`config.mk`:
```
export PLATFORM = ihp-sg13g2
export DESIGN_NAME = ir_trace_matcher
export DESIGN_NICKNAME = d
export VERILOG_FILES = /design/src/rtl/ir_trace_pkg.sv /design/src/rtl/ir_debounce.sv /design/src/rtl/ir_trace_matcher.sv
export SDC_FILE = /design/constraint.sdc
export NUM_CORES = 1
export LEC_CHECK = 0
export BUFFER_PORTS_ARGS = -buffer_cell sg13g2_buf_4
export CAP_MARGIN = 15
export CELL_PAD_IN_SITES_DETAIL_PLACEMENT = 1
export CELL_PAD_IN_SITES_GLOBAL_PLACEMENT = 2
export CORE_ASPECT_RATIO = 1.75
export CORE_UTILIZATION = 30
export DETAILED_ROUTE_END_ITERATION = 10
export HOLD_SLACK_MARGIN = 0.1
export PLACE_DENSITY_LB_ADDON = 0.1
export REMOVE_ABC_BUFFERS = 1
export SYNTH_ARGS = -nofsm -noshare
export SYNTH_HDL_FRONTEND = slang
export SYNTH_SLANG_ARGS = --single-unit
```
`constraint.sdc`:
```
create_clock -name clock -period 4 [get_ports clock]
set_input_delay 1 -clock clock [delete_from_list [all_inputs] [get_ports clock]]
set_output_delay 1 -clock clock [all_outputs]
set_load 0.01 [all_outputs]
```
`src/rtl/ir_trace_pkg.sv`:
```
// Shared state encoding, sizing constants and step-extraction helper for the IR trace matcher.
package ir_trace_pkg;

    localparam int SENSOR_IDX_W  = 4;
    localparam int MAX_TRACE_LEN = 4;

    typedef enum logic [1:0] {
        IDLE,
        ARMED,
        TRACKING,
        DONE
    } trace_state_e;

    // Step k occupies target bits [4k+3:4k].
    function automatic logic [SENSOR_IDX_W-1:0] get_step(
        input logic [SENSOR_IDX_W*MAX_TRACE_LEN-1:0] target,
        input logic [1:0]                            idx
    );
        return target[{idx, 2'b00} +: SENSOR_IDX_W];
    endfunction

endpackage

```
`src/rtl/ir_debounce.sv`:
```
// 16-bit IR input debouncer with a single-hot hit encoder; a hit pulses one cycle after
// the stable value changes to a value with exactly one bit set.
module ir_debounce
    import ir_trace_pkg::*;
#(
    parameter int DEBOUNCE_CYCLES = 500000
) (
    input  logic                    clock,
    input  logic                    reset,
    input  logic [15:0]             ir_in,
    output logic                    hit_valid,
    output logic [SENSOR_IDX_W-1:0] hit_sensor
);

    localparam int CW = (DEBOUNCE_CYCLES > 1) ? $clog2(DEBOUNCE_CYCLES) : 1;

    logic [15:0]             sample_q;
    logic [15:0]             stable_q;
    logic [15:0]             stable_prev_q;
    logic [CW-1:0]           count_q;
    logic                    hit_valid_q;
    logic [SENSOR_IDX_W-1:0] hit_sensor_q;
    logic                    single_hot;
    logic [SENSOR_IDX_W-1:0] hot_idx;

    always_comb begin
        single_hot = (stable_q != 16'd0) && ((stable_q & (stable_q - 16'd1)) == 16'd0);
        hot_idx    = '0;
        for (int i = 0; i < 16; i++) begin
            if (stable_q[i]) begin
                hot_idx = SENSOR_IDX_W'(i);
            end
        end
    end

    // The counter saturates once the sample is accepted, so a held value is re-accepted harmlessly.
    always_ff @(posedge clock or posedge reset) begin
        if (reset) begin
            sample_q <= '0;
            stable_q <= '0;
            count_q  <= '0;
        end else begin
            sample_q <= ir_in;
            if (ir_in != sample_q) begin
                count_q <= '0;
            end else if (count_q == CW'(DEBOUNCE_CYCLES - 1)) begin
                stable_q <= sample_q;
            end else begin
                count_q <= count_q + CW'(1);
            end
        end
    end

    always_ff @(posedge clock or posedge reset) begin
        if (reset) begin
            stable_prev_q <= '0;
            hit_valid_q   <= 1'b0;
            hit_sensor_q  <= '0;
        end else begin
            stable_prev_q <= stable_q;
            hit_valid_q   <= (stable_q != stable_prev_q) && single_hot;
            if ((stable_q != stable_prev_q) && single_hot) begin
                hit_sensor_q <= hot_idx;
            end
        end
    end

    assign hit_valid  = hit_valid_q;
    assign hit_sensor = hit_sensor_q;

endmodule

```
`src/rtl/ir_trace_matcher.sv`:
```
// IR trace matcher: follows a latched sequence of sensor hits with a per-step timeout.
// Optional IR_TRACE_MISS_COUNT_EN adds a saturating miss_count output.
module ir_trace_matcher
    import ir_trace_pkg::*;
#(
    parameter int DEBOUNCE_CYCLES = 500000,
    parameter int TIMEOUT_CYCLES  = 100000000,
    parameter int TRACE_LEN       = 4
) (
    input  logic                    clock,
    input  logic                    reset,
    input  logic                    enable,
    input  logic [15:0]             ir_in,
    input  logic [15:0]             trace_target,
    input  logic                    trace_load,
    output logic                    hit_valid,
    output logic [SENSOR_IDX_W-1:0] hit_sensor,
    output logic [2:0]              step_idx,
    output logic                    match_pulse,
    output logic                    miss_pulse,
    output logic                    busy
`ifdef IR_TRACE_MISS_COUNT_EN
    ,
    output logic [7:0]              miss_count
`endif
);

    localparam int TW = (TIMEOUT_CYCLES > 1) ? $clog2(TIMEOUT_CYCLES) : 1;

    trace_state_e   state_q, state_d;
    logic [2:0]     step_q, step_d;
    logic [TW-1:0]  timer_q, timer_d;
    logic [15:0]    target_q, target_d;
    logic           match_q, match_d;
    logic           miss_q, miss_d;
    logic           correct_hit;
    logic [2:0]     step_next;

    ir_debounce #(
        .DEBOUNCE_CYCLES(DEBOUNCE_CYCLES)
    ) u_debounce (
        .clock      (clock),
        .reset      (reset),
        .ir_in      (ir_in),
        .hit_valid  (hit_valid),
        .hit_sensor (hit_sensor)
    );

    always_ff @(posedge clock or posedge reset) begin
        if (reset) begin
            state_q  <= IDLE;
            step_q   <= '0;
            timer_q  <= '0;
            target_q <= '0;
            match_q  <= 1'b0;
            miss_q   <= 1'b0;
        end else begin
            state_q  <= state_d;
            step_q   <= step_d;
            timer_q  <= timer_d;
            target_q <= target_d;
            match_q  <= match_d;
            miss_q   <= miss_d;
        end
    end

    // ARMED is treated as "zero steps done", so one compare serves both ARMED and TRACKING.
    always_comb begin
        correct_hit = hit_valid && (hit_sensor == get_step(target_q, step_q[1:0]));
        step_next   = step_q + 3'd1;
        state_d     = state_q;
        step_d      = step_q;
        timer_d     = timer_q;
        target_d    = target_q;
        match_d     = 1'b0;
        miss_d      = 1'b0;

        if (!enable) begin
            state_d = IDLE;
            step_d  = '0;
            timer_d = '0;
        end else if (trace_load) begin
            target_d = trace_target;
            state_d  = ARMED;
            step_d   = '0;
            timer_d  = '0;
        end else begin
            case (state_q)
                ARMED, TRACKING: begin
                    if (correct_hit) begin
                        step_d  = step_next;
                        timer_d = '0;
                        if (step_next == 3'(TRACE_LEN)) begin
                            state_d = DONE;
                            match_d = 1'b1;
                        end else begin
                            state_d = TRACKING;
                        end
                    end else if (state_q == TRACKING) begin
                        if (hit_valid || (timer_q == TW'(TIMEOUT_CYCLES - 1))) begin
                            state_d = ARMED;
                            step_d  = '0;
                            timer_d = '0;
                            miss_d  = 1'b1;
                        end else begin
                            timer_d = timer_q + TW'(1);
                        end
                    end
                end
                DONE: begin
                    state_d = ARMED;
                    step_d  = '0;
                end
                default: ;
            endcase
        end
    end

`ifdef IR_TRACE_MISS_COUNT_EN
    logic [7:0] miss_count_q;

    always_ff @(posedge clock or posedge reset) begin
        if (reset) begin
            miss_count_q <= '0;
        end else if (trace_load) begin
            miss_count_q <= '0;
        end else if (miss_d && (miss_count_q != 8'hFF)) begin
            miss_count_q <= miss_count_q + 8'd1;
        end
    end

    assign miss_count = miss_count_q;
`endif

    assign step_idx    = step_q;
    assign match_pulse = match_q;
    assign miss_pulse  = miss_q;
    assign busy        = (state_q == TRACKING);

endmodule

```
==> results.sh, run 1 <==
export IMPL_grt_pass1_vias=4764
export IMPL_wl_metal2_um=13050
export IMPL_place_ws_ns=1.431
export IMPL_wl_per_cell_um=29.91
export IMPL_wl_um=20820
export IMPL_postCtsSetupBuffers=0
export IMPL_fin_nets=728
export IMPL_antenna_found_initial=0
export IMPL_tapcell_inserted=0
export IMPL_initialDrtViolationCount=152
export IMPL_synthCells=594
export IMPL_die_w_um=181.3
export IMPL_grt_pass1_wl_um=33000
export IMPL_max_clock_freq_ghz=0.4467
export IMPL_path_class="reg2reg"
export IMPL_yosysMostFrequentCell="dfrbpq_1"
export IMPL_cts_hold_repair_buffers=0
export IMPL_worst_hold_path_type="reg2reg"
export IMPL_period_share=0.5596
export IMPL_p_leak_nw=1518
export IMPL_slew_headroom=0.8347
export IMPL_arrival_ns=2.47
export IMPL_ys_ff_latch=122
export IMPL_grt_usage=0.05505
export IMPL_clkTransAtPathRegs_ns=0.02
export IMPL_routed_wl_metal4_um=117
export IMPL_dpl_hpwl_um=15810
export IMPL_via_per_inst=6.299
export IMPL_final_util=0.3577
export IMPL_final_hold_viol_count=0
export IMPL_clk_path_buf_depth=3
export IMPL_dp_cells=641
export IMPL_synth_common_cells="dfrbpq_1, nor2_1, o21ai_1"
export IMPL_cts_made_buffers=49
export IMPL_gp_congestion=0.4828
export IMPL_yosys_warnings=1
export IMPL_cp_max_fo=8
export IMPL_setup_viol=0
export IMPL_die_area_mm2=0.05278
export IMPL_drc=0
export IMPL_rsz0062_at_grt="false"
export IMPL_start_util=0.3042
export IMPL_critPathLaunchType="register"
export IMPL_crit_required_ns=4.24
export IMPL_ant_nets=0
export IMPL_tns_ns=0
export IMPL_diodes=0
export IMPL_failed_checks="max-fanout violations"
export IMPL_drv_fanout=1
export IMPL_cts_tree="done"
export IMPL_setup_ws_ns=1.761
export IMPL_postCtsResizedCells=0
export IMPL_yosys_top_cells_area="dfrbpq_1, mux2_1, xnor2_1, o21ai_1, xor2_1"
export IMPL_core_area_mm2=0.03696
export IMPL_power_density_mw_per_mm2=261.8
export IMPL_fin_crit_ns=2.239
export IMPL_synthFlopType="dfrbpq_1"
export IMPL_fp_dieH_um=291.1
export IMPL_overflow=0
export IMPL_numPortBuffers=46
export IMPL_wl_metal3_um=7634
export IMPL_yosys_area_top_type="dfrbpq_1"
export IMPL_clock_latency_ns=0.37
export IMPL_max_slew_worst_pin_slew_ns=0.4145
export IMPL_numClockSinks=122
export IMPL_skew_ns=0.008801
export IMPL_clock_root_buffer="buf_8"
export IMPL_status="finished with violations"
export IMPL_slew_violations=0
export IMPL_yosysSeqAreaShare=0.5316
export IMPL_syn_area_mm2=0.01124
export IMPL_max_cap_violations=0
export IMPL_synth_cell_type_count=38
export IMPL_drive_above_1_share=0.1739
export IMPL_max_vdd_ir_drop_v=0.002481
export IMPL_yosys_area_top_type_share=0.5316
export IMPL_first_pass_iters=4
export IMPL_end_kind="register"
export IMPL_finalNonFillerCells=696
export IMPL_grt_max_degree=17
export IMPL_ios=47
export IMPL_area_delta_synth_final_pct=17.58
export IMPL_vias=4384
export IMPL_num_rows=67
export IMPL_p_total_w=0.003461
export IMPL_h_tree_depth=5
export IMPL_synth_avg_cell_area_um2=18.93
[stage by stage]
step / hold WS [ns] / area, µm²
after floorplan: 0.2314 / 10710
after global placement: 0.2761 / 11680
after detailed placement: 0.2800 / 11680
after CTS: 0.2938 / 13220
after global routing: 0.2968 / 13220
final: 0.2775 / 13220
[cell usage in the layout (no fill, tap or decap), drive strengths merged, types with 6 or more instances in the layout]
| cell type | count |
|---|---|
| buf | 137 |
| nor2b | 9 |
| or2 | 9 |
| inv | 35 |
| nor4 | 20 |
| dfrbpq | 122 |
| and3 | 8 |
| or3 | 9 |
| nor2 | 49 |
| o21ai | 44 |
| nand2b | 10 |
| a21oi | 36 |
| xor2 | 27 |
| mux2 | 44 |
| and2 | 8 |
| nor3 | 9 |
| nand3 | 15 |
| a21o | 6 |
| nand2 | 35 |
| xnor2 | 32 |
| nand4 | 19 |
[cell type report]
type / count / area, µm²
fill: 2494 / 23740
sequential: 122 / 5977
multi-input combinational: 402 / 4572
clock buffer: 49 / 1504
timing repair buffer: 88 / 972.5
inverter: 29 / 159.7
clock inverter: 6 / 32.66
[power breakdown]
part | internal [W] | switching, W | total, W
clock network | 0.00119 | 0.000474 | 0.00166
registers | 0.00168 | 0.0000135 | 0.00170
logic | 0.0000523 | 0.0000494 | 0.000102
[kinds of logic (layout without fill, tap and decap cells)]
kind of cell | Yosys count | after routing | synth area share
AOI/OAI and AO/OA | 91 | 91 | 0.08150
buffers and inverters | 70 | 172 | 0.06165
and+or+nand+nor | 208 | 208 | 0.1779
muxes | 44 | 44 | 0.07118
xor gates and xnor gates | 59 | 59 | 0.07618
DFF | 122 | 122 | 0.5316
[state kept, by name, summed over array words and instances, names as in the netlist]
register and cells:
timer_q 27, u_debounce.count_q 19, target_q 16, u_debounce.sample_q 16, u_debounce.stable_prev_q 16, u_debounce.stable_q 16, u_debounce.hit_sensor 4, step_idx 3
state_q 2, match_pulse 1, miss_pulse 1, u_debounce.hit_valid 1
[worst max-delay path, stage by stage (launching register included)]
cell and delay, ns:
dfrbpq_1 0.22, buf_1 0.25, mux2_1 0.23, xor2_1 0.13, nor4_2 0.20, a221oi_1 0.15
buf_1 0.19, buf_1 0.17, a21o_1 0.18, buf_1 0.14, or3_1 0.18, a21oi_2 0.07
[routing by layer]
| layer | part of all wire | track usage | up-vias |
|---|---|---|---|
| Metal3 | 0.37 | 0.07222 | 30 |
| Metal2 | 0.63 | 0.1582 | 2010 |
| Metal5 | 0.00067 | 0 | - |
| Metal1 | - | - | 2342 |
| Metal4 | 0.0056 | 0 | 2 |
[path summary, 6_finish.rpt]
| check | start | depth (start not counted) | end | slack [ns] |
|---|---|---|---|---|
| max | step_idx[1]$_DFFE_PP0P_ | 11 | timer_q[11]$_DFFE_PP0P_ | 1.76 |
| min | u_debounce.stable_q[0]$_DFFE_PP0P_ | 0 | u_debounce.stable_prev_q[0]$_DFF_PP0_ | 0.28 |
| max reg2reg | step_idx[1]$_DFFE_PP0P_ | 11 | timer_q[11]$_DFFE_PP0P_ | 1.76 |
| min reg2reg | u_debounce.stable_q[0]$_DFFE_PP0P_ | 0 | u_debounce.stable_prev_q[0]$_DFF_PP0_ | 0.28 |
| max in group asynchronous | reset | 6 | u_debounce.stable_q[11]$_DFFE_PP0P_ | 2.09 |
| min in group asynchronous | reset | 2 | u_debounce.count_q[13]$_DFFE_PP0P_ | 0.96 |
(Power assumes the default switching activity.)
==> inputs of run 2 (changes only) <==
--- a/config.mk
+++ b/config.mk
@@ -5,6 +5,7 @@
 export SDC_FILE = /design/constraint.sdc
 export NUM_CORES = 1
 export LEC_CHECK = 0
+export ABC_AREA = 1
 export BUFFER_PORTS_ARGS = -buffer_cell sg13g2_buf_4
 export CAP_MARGIN = 15
 export CELL_PAD_IN_SITES_DETAIL_PLACEMENT = 1
==> constraint.sdc (replaced) <==
create_clock -name clock -period 2.3 [get_ports clock]
set_input_delay 0.575 -clock clock [delete_from_list [all_inputs] [get_ports clock]]
set_output_delay 0.575 -clock clock [all_outputs]
set_load 0.01 [all_outputs]
==> run 2 against run 1 <==
Net effect: the flow still finishes with violations (max-fanout violations); clock-buffer cell count unchanged; clock power up 73%; die area is 5.7% lower; utilization increased by 1.6 points; hold slack got worse by 0.017 ns; register-to-register slack got worse by 1.4 ns; critical path type unchanged; largest power group unchanged; highest routed layer is now Metal4.
==> results.sh, run 2 <==
export IMPL_cts_tree="done"
export IMPL_vias=4400
export IMPL_worst_hold_path_type="reg2reg"
export IMPL_start_util=0.3034
export IMPL_fp_dieH_um=282.3
export IMPL_failed_checks="max-fanout violations"
export IMPL_die_area_mm2=0.04978
export IMPL_dp_cells=701
export IMPL_ios=47
export IMPL_grt_max_degree=17
export IMPL_diodes=0
export IMPL_crit_slowest_cell="dfrbpq_1"
export IMPL_cts_made_buffers=49
export IMPL_num_rows=65
export IMPL_die_w_um=176.3
export IMPL_synthCells=624
export IMPL_antenna_found_initial=0
export IMPL_clock_root_buffer="buf_8"
export IMPL_drc=0
export IMPL_end_kind="register"
export IMPL_ys_ff_latch=122
export IMPL_slew_headroom=0.8187
export IMPL_yosys_area_top_type_share=0.5700
export IMPL_yosys_top_cells_area="dfrbpq_1, nand2_1, nor2_1, mux2_1, inv_1"
export IMPL_drv_fanout=1
export IMPL_postCtsSetupBuffers=0
export IMPL_layout_commonest_cell="dfrbpq_1"
export IMPL_final_cell_mix="dfrbpq_1, nand2_1, inv_1"
export IMPL_status="finished with violations"
export IMPL_largest_reg_flops=27
export IMPL_grt_pass1_vias=4887
export IMPL_max_slew_worst_pin_slew_ns=0.4546
export IMPL_yosys_area_top_type="dfrbpq_1"
export IMPL_place_ws_ns=0.3330
export IMPL_arrival_ns=2.18
export IMPL_p_total_w=0.006003
export IMPL_synth_avg_cell_area_um2=16.80
export IMPL_numClockSinks=122
export IMPL_setup_ws_ns=0.3564
export IMPL_core_area_mm2=0.03456
export IMPL_cp_max_fo=8
export IMPL_clk_path_buf_depth=3
export IMPL_synth_common_cells="dfrbpq_1, nand2_1, nor2_1"
export IMPL_max_clock_freq_ghz=0.5145
export IMPL_fin_crit_ns=1.944
export IMPL_area_delta_synth_final_pct=23.26
export IMPL_yosys_warnings=1
export IMPL_syn_area_mm2=0.01049
export IMPL_grt_pass1_wl_um=32730
export IMPL_clock_latency_ns=0.37
export IMPL_cp_cell_sequence="inv_2, nand2_1, nand2_1, nand2_1, nand2_1, nand2b_1, nand3_1, nor2b_1, nand3_1, nand2_1, buf_1, buf_1, nand3_1, nor2b_1, nor2_1, nor2_1"
export IMPL_h_tree_depth=5
export IMPL_dpl_hpwl_um=15620
export IMPL_cp_common_cell="nand2_1"
export IMPL_fin_nets=788
export IMPL_crit_required_ns=2.54
export IMPL_final_util=0.3740
export IMPL_initialDrtViolationCount=169
export IMPL_ant_nets=0
export IMPL_period_share=0.8451
export IMPL_max_cap_violations=0
export IMPL_critPathLaunchType="register"
export IMPL_p_leak_nw=1371
export IMPL_synth_cell_type_count=31
export IMPL_first_pass_iters=4
export IMPL_finalNonFillerCells=756
export IMPL_clkTransAtPathRegs_ns=0.02
export IMPL_skew_ns=0.006824
export IMPL_slew_violations=0
export IMPL_gp_congestion=0.4648
export IMPL_postCtsResizedCells=0
export IMPL_yosysMostFrequentCell="dfrbpq_1"
export IMPL_yosysSeqAreaShare=0.5700
export IMPL_grt_usage=0.05760
export IMPL_synthFlopType="dfrbpq_1"
export IMPL_tapcell_inserted=0
export IMPL_final_hold_viol_count=0
export IMPL_overflow=0
export IMPL_reg_top3="timer_q x27, u_debounce.count_q x19"
export IMPL_cts_hold_repair_buffers=0
export IMPL_power_density_mw_per_mm2=464.4
export IMPL_path_class="reg2reg"
export IMPL_rsz0062_at_grt="false"
export IMPL_max_stage_delay_ns=0.29
export IMPL_wl_per_cell_um=26.61
export IMPL_largest_register="timer_q"
export IMPL_wl_um=20120
export IMPL_drive_above_1_share=0.1508
export IMPL_numPortBuffers=46
export IMPL_max_vdd_ir_drop_v=0.009650
export IMPL_via_per_inst=5.820
export IMPL_rrSetupSlack_ns=0.36
export IMPL_setup_viol=0
-- run 2: path summary, 6_finish.rpt --
kind / startpoint / to / cells after the start
max in group asynchronous: reset / target_q[14]$_DFFE_PP0P_ / 4
worst max-delay path: step_idx[0]$_DFFE_PP0P_ / timer_q[23]$_DFFE_PP0P_ / 16
worst max register to register: step_idx[0]$_DFFE_PP0P_ / timer_q[23]$_DFFE_PP0P_ / 16
min in group asynchronous: reset / u_debounce.count_q[10]$_DFFE_PP0P_ / 2
worst min register to register: u_debounce.stable_q[1]$_DFFE_PP0P_ / u_debounce.stable_prev_q[1]$_DFF_PP0_ / 0
worst min-delay path: u_debounce.stable_q[1]$_DFFE_PP0P_ / u_debounce.stable_prev_q[1]$_DFF_PP0_ / 0
-- run 2: cells by family (layout without fill, tap and decap cells) --
logic type,after synthesis,after routing,share of synthesized area
AO/OA/AOI/OAI,66,66,0.05847
multiplexers,26,26,0.04499
flip-flops,122,122,0.5700
AND/OR/NAND/NOR,295,295,0.2359
buffers and inverters,84,216,0.04776
XOR/XNOR,31,31,0.04291
-- run 2: per-layer routing --
| metal | wire, µm | vias up | track usage |
|---|---|---|---|
| Metal4 | 116 | 0 | 0 |
| Metal5 | 0 | - | 0 |
| Metal2 | 12610 | 1962 | 0.1644 |
| Metal3 | 7387 | 23 | 0.07530 |
| Metal1 | - | 2415 | - |
-- run 2: stage by stage --
| step | setup TNS [ns] | instance area (µm²) | hold slack (ns) |
|---|---|---|---|
| 6_report | 0 | 12920 | 0.2608 |
| 4_1_cts | 0 | 12920 | 0.2710 |
| 5_1_grt | 0 | 12920 | 0.2656 |
| 2_1_floorplan | -69.75 | 10390 | 0.2216 |
| 3_5_place_dp | 0 | 11390 | 0.2641 |
| 3_3_place_gp | 0 | 11390 | 0.2652 |
-- run 2: worst max-delay path: cells and delay by family (launching register included) --
| kind | cells | cell delay, ns |
|---|---|---|
| and+or+nand+nor | 13 | 1.08 |
| buffers and inverters | 3 | 0.45 |
| DFF | 1 | 0.29 |
-- run 2: layout make-up --
type	instances	area, µm²
Multi-Input combinational cell	418	4008
Clock inverter	6	32.66
Sequential cell	122	5977
Inverter	73	401.0
Clock buffer	49	1504
Fill cell	2388	21630
Timing Repair Buffer	88	1002
-- run 2: power breakdown --
part           total, W  internal [W]  switching (W)
Combinational  0.000183     0.0000886      0.0000942
Clock           0.00287       0.00206       0.000808
Sequential      0.00295       0.00293      0.0000196
==> inputs of run 3 (changes only) <==
==> constraint.sdc (replaced) <==
create_clock -name clock -period 1.7 [get_ports clock]
set_input_delay 0.425 -clock clock [delete_from_list [all_inputs] [get_ports clock]]
set_output_delay 0.425 -clock clock [all_outputs]
set_load 0.01 [all_outputs]
==> run 3 against run 2 <==
Net effect: the flow still finishes with violations (max-fanout violations); clock skew grew 0.0094 ns; die area is the same; cell count up 5.6%; clock-buffer cell count unchanged; fmax rose by 26%; sequential power rose by 35%; final area grew 3.6%; global-route usage about the same; combinational power up 51%; clock power grew 36%; critical endpoint is now state_q[0]$_DFFE_PP0P_; highest routed layer unchanged.
==> results.sh, run 3 (synthesis gave the netlist of run 2 again) <==
export IMPL_grt_pass1_vias=4933
export IMPL_final_area_mm2=0.01338
export IMPL_slew_violations=0
export IMPL_clk_path_buf_depth=3
export IMPL_p_leak_nw=1343
export IMPL_clkTransAtPathRegs_ns=0.02
export IMPL_reg_top3="timer_q x27, u_debounce.count_q x19"
export IMPL_num_rows=65
export IMPL_initialDrtViolationCount=200
export IMPL_path_class="reg2reg"
export IMPL_h_tree_depth=5
export IMPL_whs_path_depth=1
export IMPL_hold_ws_ns=0.1530
export IMPL_drv_fanout=1
export IMPL_p_total_w=0.008173
export IMPL_layout_commonest_cell="dfrbpq_1"
export IMPL_via_per_inst=5.739
export IMPL_max_clock_freq_ghz=0.6496
export IMPL_cp_common_cell="nand2_1"
export IMPL_final_cell_mix="dfrbpq_1, nand2_1, inv_1"
export IMPL_numPortBuffers=46
export IMPL_vias=4580
export IMPL_largest_register="timer_q"
export IMPL_cts_made_buffers=49
export IMPL_fp_dieH_um=282.3
export IMPL_endpoint="state_q[0]$_DFFE_PP0P_"
export IMPL_crit_required_ns=1.95
export IMPL_arrival_ns=1.79
export IMPL_dpl_hpwl_um=16020
export IMPL_final_hold_viol_count=0
export IMPL_placed_area_mm2=0.01170
export IMPL_die_w_um=176.3
export IMPL_numClockSinks=122
export IMPL_slew_headroom=0.9006
export IMPL_drive_above_1_share=0.1717
export IMPL_max_cap_violations=0
export IMPL_rrSetupSlack_ns=0.16
export IMPL_die_area_mm2=0.04978
export IMPL_antenna_found_initial=0
export IMPL_grt_usage=0.05803
export IMPL_wl_per_cell_um=25.97
export IMPL_ios=47
export IMPL_clock_root_buffer="buf_8"
export IMPL_clock_latency_ns=0.37
export IMPL_period_share=0.9056
export IMPL_largest_reg_flops=27
export IMPL_place_ws_ns=-0.05715
export IMPL_fin_nets=830
export IMPL_fin_crit_ns=1.540
export IMPL_overflow=0
export IMPL_failed_checks="max-fanout violations"
export IMPL_power_density_mw_per_mm2=610.7
export IMPL_ant_nets=0
export IMPL_start_util=0.3034
export IMPL_max_vdd_ir_drop_v=0.005227
export IMPL_crit_start="step_idx[0]$_DFFE_PP0P_"
export IMPL_grt_pass1_wl_um=33090
export IMPL_cp_cell_sequence="buf_2, nand2_1, nor2b_1, a21oi_1, nand2_1, nand2b_1, nand2_1, nor2_2, buf_1, nand2_1, nand2_1, nand2_2, nand2b_1, nand2_2, buf_1, buf_1, o21ai_1"
export IMPL_end_kind="register"
export IMPL_crit_slowest_cell="dfrbpq_2"
export IMPL_final_util=0.3873
export IMPL_cts_tree="done"
export IMPL_worst_hold_path_type="in2reg"
export IMPL_path_buf_inv=4
export IMPL_rsz0062_at_grt="true"
export IMPL_gp_congestion=0.4661
export IMPL_diodes=0
export IMPL_skew_ns=0.01623
export IMPL_tapcell_inserted=0
export IMPL_grt_max_degree=17
export IMPL_core_area_mm2=0.03456
export IMPL_critPathTopFamily="simple AND/OR/NAND/NOR gates"
export IMPL_cp_depth=17
export IMPL_max_slew_worst_pin_slew_ns=0.2491
export IMPL_rr_worst_depth=17
export IMPL_setup_viol=0
export IMPL_cp_max_fo=5
export IMPL_wl_um=20730
export IMPL_max_stage_delay_ns=0.20
export IMPL_reg2reg_from="step_idx[0]$_DFFE_PP0P_"
export IMPL_status="finished with violations"
export IMPL_drc=0
export IMPL_critPathLaunchType="register"
export IMPL_area_delta_synth_final_pct=27.63
export IMPL_setup_ws_ns=0.1605
export IMPL_worstReg2RegEnd="state_q[0]$_DFFE_PP0P_"
export IMPL_first_pass_iters=4
[run 3: changes by cell type in the layout (fill, tap and decap cells not counted), moves of 2 or more]
cell	change
buf_1	+26
buf_2	+7
buf_4	+2
buf_8	+3
dfrbpq_1	-3
dfrbpq_2	+3
dlygate4sd3_1	+4
nand2_1	-2
nand2_2	+2
nor3_1	-2
nor3_2	+2
[run 3: stage by stage]
step | setup TNS (ns) | std cells
6_report | 0 | 798
5_1_grt | -0.03855 | 798
4_1_cts | 0 | 793
3_5_place_dp | -0.4918 | 736
3_3_place_gp | -0.3389 | 736
2_1_floorplan | -127.18 | 613
[run 3: worst register-to-register path, stage delays in order, from the launching register on]
cell and delay (ns):
dfrbpq_2 0.20, buf_2 0.11, nand2_1 0.05, nor2b_1 0.04, a21oi_1 0.09, nand2_1 0.07
nand2b_1 0.05, nand2_1 0.06, nor2_2 0.06, buf_1 0.07, nand2_1 0.08, nand2_1 0.07
nand2_2 0.06, nand2b_1 0.07, nand2_2 0.09, buf_1 0.09, buf_1 0.09, o21ai_1 0.08
[run 3: area by class of cell]
| class | count | area, µm² |
|---|---|---|
| Clock buffer | 49 | 1504 |
| Clock inverter | 6 | 32.66 |
| Inverter | 73 | 402.8 |
| Fill cell | 2392 | 21170 |
| Timing Repair Buffer | 130 | 1419 |
| Sequential cell | 122 | 5982 |
| Multi-Input combinational cell | 418 | 4042 |
[run 3: where the power goes]
part           internal [W]  switching [W]
clock network       0.00279        0.00111
registers           0.00396      0.0000278
logic              0.000140       0.000136
[run 3: how the worst min path moves through the flow]
stage	from	endpoint
floorplan	u_debounce.stable_q[0]$_DFFE_PP0P_	u_debounce.stable_prev_q[0]$_DFF_PP0_
global placement	u_debounce.stable_q[1]$_DFFE_PP0P_	u_debounce.stable_prev_q[1]$_DFF_PP0_
detailed placement	u_debounce.stable_q[1]$_DFFE_PP0P_	u_debounce.stable_prev_q[1]$_DFF_PP0_
CTS	ir_in[14]	u_debounce.sample_q[14]$_DFF_PP0_
global route	ir_in[7]	u_debounce.sample_q[7]$_DFF_PP0_
finish	ir_in[13]	u_debounce.sample_q[13]$_DFF_PP0_
[run 3: metal layers]
metal   wire (µm)  up-vias  global-route usage
Metal5          0        -                   0
Metal4        276        0                   0
Metal3       7259       32             0.07495
Metal2      13190     2038              0.1668
Metal1          -     2510                   -
[run 3: what timing repair did]
item,4_1_cts,5_1_grt
hold endpoints to repair,0,4
hold buffers,0,4
setup endpoints to repair,1,15
pin swaps,1,2
setup buffers,2,1
gates resized for setup,1,13
